$ cat src/rtl/data_mem.sv
// Byte-wide single-port data memory with combinational read and clocked write.
// Optional feature: define DATA_MEM_RESET_CLEAR_EN to clear every location on reset.
module data_mem #(
  parameter int W = 8,
  parameter int A = 8
) (
  input  logic         CLK,
  input  logic         reset,
  input  logic [A-1:0] DataAddress,
  input  logic         ReadMem,
  input  logic         WriteMem,
  input  logic [W-1:0] DataIn,
  output logic [W-1:0] DataOut
);

  localparam int Depth = 1 << A;

  logic [W-1:0] mem [Depth];

  // Reset outranks the store; an X on WriteMem takes the else path, so no write occurs.
  always_ff @(posedge CLK) begin
    if (reset) begin
`ifdef DATA_MEM_RESET_CLEAR_EN
      for (int i = 0; i < Depth; i++) begin
        mem[i] <= '0;
      end
`endif
    end else if (WriteMem) begin
      mem[DataAddress] <= DataIn;
    end
  end

  // Unregistered read port, forced to zero whenever the load is not enabled.
  assign DataOut = ReadMem ? mem[DataAddress] : '0;

endmodule

$ cat config.mk
export PLATFORM = ihp-sg13g2
export DESIGN_NAME = data_mem
export DESIGN_NICKNAME = d
export VERILOG_FILES = /design/src/rtl/data_mem.sv
export SDC_FILE = /design/constraint.sdc
export NUM_CORES = 2
export LEC_CHECK = 0
export BUFFER_PORTS_ARGS = -buffer_cell sg13g2_buf_2
export CAP_MARGIN = 40
export CORE_MARGIN = 20
export CORE_UTILIZATION = 50
export CTS_CLUSTER_DIAMETER = 150
export DETAILED_ROUTE_END_ITERATION = 16
export PLACE_DENSITY = 0.7
export SYNTH_ARGS = -nofsm -noshare
export SYNTH_HDL_FRONTEND = slang
export SYNTH_SLANG_ARGS = --single-unit
$ cat constraint.sdc
create_clock -name CLK -period 1.7 [get_ports CLK]
set_input_delay 0 -clock CLK [delete_from_list [all_inputs] [get_ports CLK]]
set_output_delay 0 -clock CLK [all_outputs]
set_load 0.005 [all_outputs]
# ---- Word level (Yosys, flattened, before mapping)
# Memories as Yosys holds them, arrays and structs flattened.
# Index checks and enable logic that the tools add are counted.
dict set report word_totals {
  ram_bits 2048
  regBits 0
  input_bits 20
  output_inout_bits 8
  n_memories 1
  word_cells 5
  rom_bits 0
  latch_bits 0
}
# memory depth word_bits read_ports rd_clocked_by_memory_dff write_ports line_no
set memory_table {}
lappend memory_table {mem 256 8 1 0 1 18} ;# logic [W-1:0] mem [Depth];
dict set report classes {
  n_eq_ne 0
  div 0
  n_lt_le_gt_ge 0
  multipliers 0
  n_addsub 0
  shift 0
  n_mux 4
  n_reduce_logical 0
  n_bitwise 0
}
# op count
set ops {}
lappend ops {{8-bit two-way mux} 1}
lappend ops {{1-bit two-way mux} 3}

# ---- Logic depth before layout (Yosys ltp)
dict set report logic_depth {
  ltp_word 3
  depth_mapped 12
  ltp_nobuf 7
}

# ---- Least setup slack after synthesis
# OpenSTA, ideal clock, no wires.
dict set report synth_timing {
  path_kind {input to output}
  startpoint {in DataAddress[1]}
  endpoint {out DataOut[5]}
  path_slack_ns 0.564
  stages 9
  path_buffers 4
  required_ns 1.700
  arrival_ns 1.136
  path_cell_list {buf_8 buf_16 buf_8 buf_4 mux4_1 mux2_1 a221oi_1 and4_1 a21oi_1}
}
dict set report synth_between {
  elab_chain_len 2
}
# item line_no
set synth_lines {}
lappend synth_lines {{start: declaration} 9} ;# input logic [A-1:0] DataAddress,
lappend synth_lines {{memory read 256 x 8 bit} --}
lappend synth_lines {{8-bit two-way mux} 34} ;# assign DataOut = ReadMem ? mem[DataAddress] : '0;
lappend synth_lines {{end: declaration} 13} ;# output logic [W-1:0] DataOut
# No other way between the ends.

# ---- Worst setup path in the final report
dict set report layout_timing {
  startpoint {in DataAddress[1]}
  endpoint {out DataOut[0]}
}
# Same word-level chain as after synthesis.

==> summary.txt <==
Floorplanning
  • Starting density of the core: 0.506
  • N_taps: 0
  • Chip Width: between 600 and 700 um
  • DIE HEIGHT: approximately 640 um
  • FP Rows: between 150 and 200
  • Core Region: roughly 350000 um^2
  • I/O pin cnt: 28
  • Die Area: ~400000 um^2

Drt
  • Routed length per instance: 42.5 um
  • Post-route ant nets: 0
  • Number of DRC markers in iteration 0: just under 4000
  • Via count of the routed design: between 60000 and 70000
  • DR vias/cell: 6.33
  • DRT Pass-1 Iters: 5
  • Drt drc: 0
  • Total Wirelength: a little over 400000 um

Final layout
  • Biggest regs: mem: 2048 flops
  • Final Cell Area: 218000 um^2
  • Max reg flops: 2048
  • # nets final: approximately 9700
  • Top reg by flops: mem
  • Final non-filler cell total: roughly 9600
  • Fillers: 15829
  • Synthesis-to-layout area growth: 22.7%
  • Most common cell after layout, fill and taps aside: mux2_1
  • Most frequent cells in the layout: mux2_1, tiehi, dfrbpq_1
  • Core Util, Final: 0.620
  • Diode count: 0
  • Layout cell share with drive strength beyond 1: 0.133

Synth
  • Sequential-to-total area share from yosys stat: 0.565
  • Synth cell types: 39
  • Ys flop type: dfrbpq_1
  • Largest cells by area after synthesis: dfrbpq_1, mux2_1, mux4_1
  • Synth Register Bits: just over 2000
  • Yosys warns: 1
  • Syn Area/Cell: 27.6 um^2
  • Post-Syn Instances: about 6400
  • Mapped cell area: between 150000 and 200000 um^2
  • Synth top area share: 0.565
  • Cell taking the most area after synthesis: dfrbpq_1

Hold path
  • Worst min path class: primary input to flop
  • Hold Crit Depth: 3
  • Hold endpoint: mem[104][4]
  • Hold Startpoint: DataIn[4]

STA
  • Max Clock Skew: 0 ps
  • Final setup vio count: 114
  • Max-slew headroom: 0.794
  • Slew Limit Fails: 0
  • Worst slew pin tran: a little over 500 ps
  • Tmin final: 2240 ps
  • Max Fclk: 0.446 GHz
  • Worst setup margin: -544 ps
  • Final Cycle Share: 1.32
  • Fin. Hold Viols: 0
  • RSZ-0062 raised after global routing: true
  • Pins over their fanout limit: 1

Critical path
  • WP data required: ~1700 ps
  • Worst path arrival time: about 2200 ps
  • R2r worst-path depth: 3
  • Peak fanout along the critical path: 6
  • Startpoint types: primary input
  • Critical Path End Type: primary output
  • Cells along the critical path: buf_2 > buf_8 > buf_2 > buf_2 > buf_4 > mux4_1 > nand3_1 > nand2_1 > a21oi_1 > and4_1 > and4_1 > a21oi_1 > buf_4 > buf_4
  • Reg-to-Reg Start: mem[119][5]
  • Critical path's slowest cell: mux4_1
  • Critical Setup Path Class: primary input to primary output
  • Worst path max stage delay: 250 ps
  • Crit Reg-Reg Endpoint: mem[119][5]
  • Reg2reg setup slack: roughly 1200 ps

Placement
  • RePlAce Congestion: ~0.52
  • Port Buffers: 27
  • Detailed placement HPWL: 316000 um
  • Placed Area: ~200000 um^2
  • Dpl cells: 9287
  • Place WS: -879 ps

Global route
  • Pin count of the biggest net entering global routing: 17
  • Routing usage on Metal3: 0.210
  • First-pass GRT wire length: about 580000 um
  • Grt peak-use layer: Metal2
  • Metal4 Track Usage GR: 0.00692
  • GRT Util Overall: 0.127
  • Metal2 Use GR: 0.296
  • Initial antenna violation count: 7
  • Vias in the first global route: 65199
  • Total grt overflow: 0

Power and ir drop
  • VDD IR max: 0.0205 V
  • Total chip power: roughly 120 mW
  • Power Density: 539 nW/um^2
  • Leakage: 10100 nW

Clocking
  • Clock sinks: roughly 2000
  • CTS clk-pin slew, worst paths: 20 ps
  • CTS max path bufs: 4
  • Clock Tree Root: buf_16
  • H-tree level count: 6
  • Worst-Skew Late Latency: approximately 460 ps
  • TritonCTS clock tree: done
  • Num CTS Buffers: around 340

Status
  • Outcome: finished, violations left
  • Failing checks: max-fanout violations, negative setup slack

Job
  • Max cap viols: 0
timing repair:
| item | 4_1_cts | 5_1_grt |
|---|---|---|
| setup endpoints to repair | 8 | 8 |
| setup buffers | 3 | 2 |
| endpoints found under the hold margin | 131 | 0 |
| pin swaps | 35 | 9 |
| hold buffers | 8 | 0 |
| gates resized for setup | 32 | 13 |
cells by family after synthesis:
kind of cell	Yosys count	share of synthesized area
mux	2604	0.322
flops	2048	0.565
buf+inv	801	0.0631
simple gates	696	0.0336
compound gates	276	0.0165
other cells	1	0.0000409
through the flow:
stage          setup TNS, ps  hold slack [ps]
3_3_place_gp         -366820              304
6_report               -6840              234
2_1_floorplan              0              116
4_1_cts                -4880             34.1
5_1_grt                -5400             69.8
3_5_place_dp         -449640              304
final cells by class:
| cell class | instances | area, um^2 | area share |
|---|---|---|---|
| timing repair buffer | 1615 | 21000 | 0.0964 |
| multi-input combinational | 3576 | 66200 | 0.304 |
| tie | 2048 | 14900 | 0.0682 |
| clock buffer | 341 | 15500 | 0.0710 |
| inverter | 9 | 56.2 | 0.000258 |
| clock inverter | 3 | 25.4 | 0.000117 |
| sequential | 2048 | 100000 | 0.460 |
worst max path at each step:
stage,start,to,slack [ps],cells past startpoint
5_1_grt,mem[119][5],DataOut[5],-780,12
6_report,DataAddress[1],DataOut[0],-540,14
2_1_floorplan,DataAddress[1],DataOut[5],560,9
4_1_cts,mem[119][5],DataOut[5],-710,13
3_5_place_dp,DataAddress[1],DataOut[3],-880,14
3_3_place_gp,DataAddress[0],DataOut[3],-910,16
worst max-delay path, delay by kind of cell:
kind | cells | cell delay, ps
mux | 1 | 250
compound gates | 2 | 210
buf+inv | 7 | 1080
simple gates | 4 | 690
synth_stat cells (10+ instances only):
cell      count
nand3_1     105
buf_16       18
buf_1       245
and2_1       33
nand2_1     268
nand4_1      38
mux4_1      498
nor2b_1      18
nor3_1       15
nand2b_1     65
a22oi_1     113
a21o_1       11
and3_1       10
and4_1       13
dfrbpq_1   2048
a221oi_1     32
mux2_1     2106
buf_4       308
nor2_1       92
o21ai_1      66
buf_8       144
buf_2        77
a21oi_1      53
per-layer routing:
metal	vias to the layer above	routed length, um
Metal1	30095	-
Metal2	29251	206000
Metal3	1620	187000
Metal4	44	16800
Metal5	-	1180
power by group:
part           internal, mW  switching [mW]
registers              67.1           0.456
clock network          29.2            15.1
logic                  2.88            2.87
Note: power is estimated with default switching activity, not from simulation.
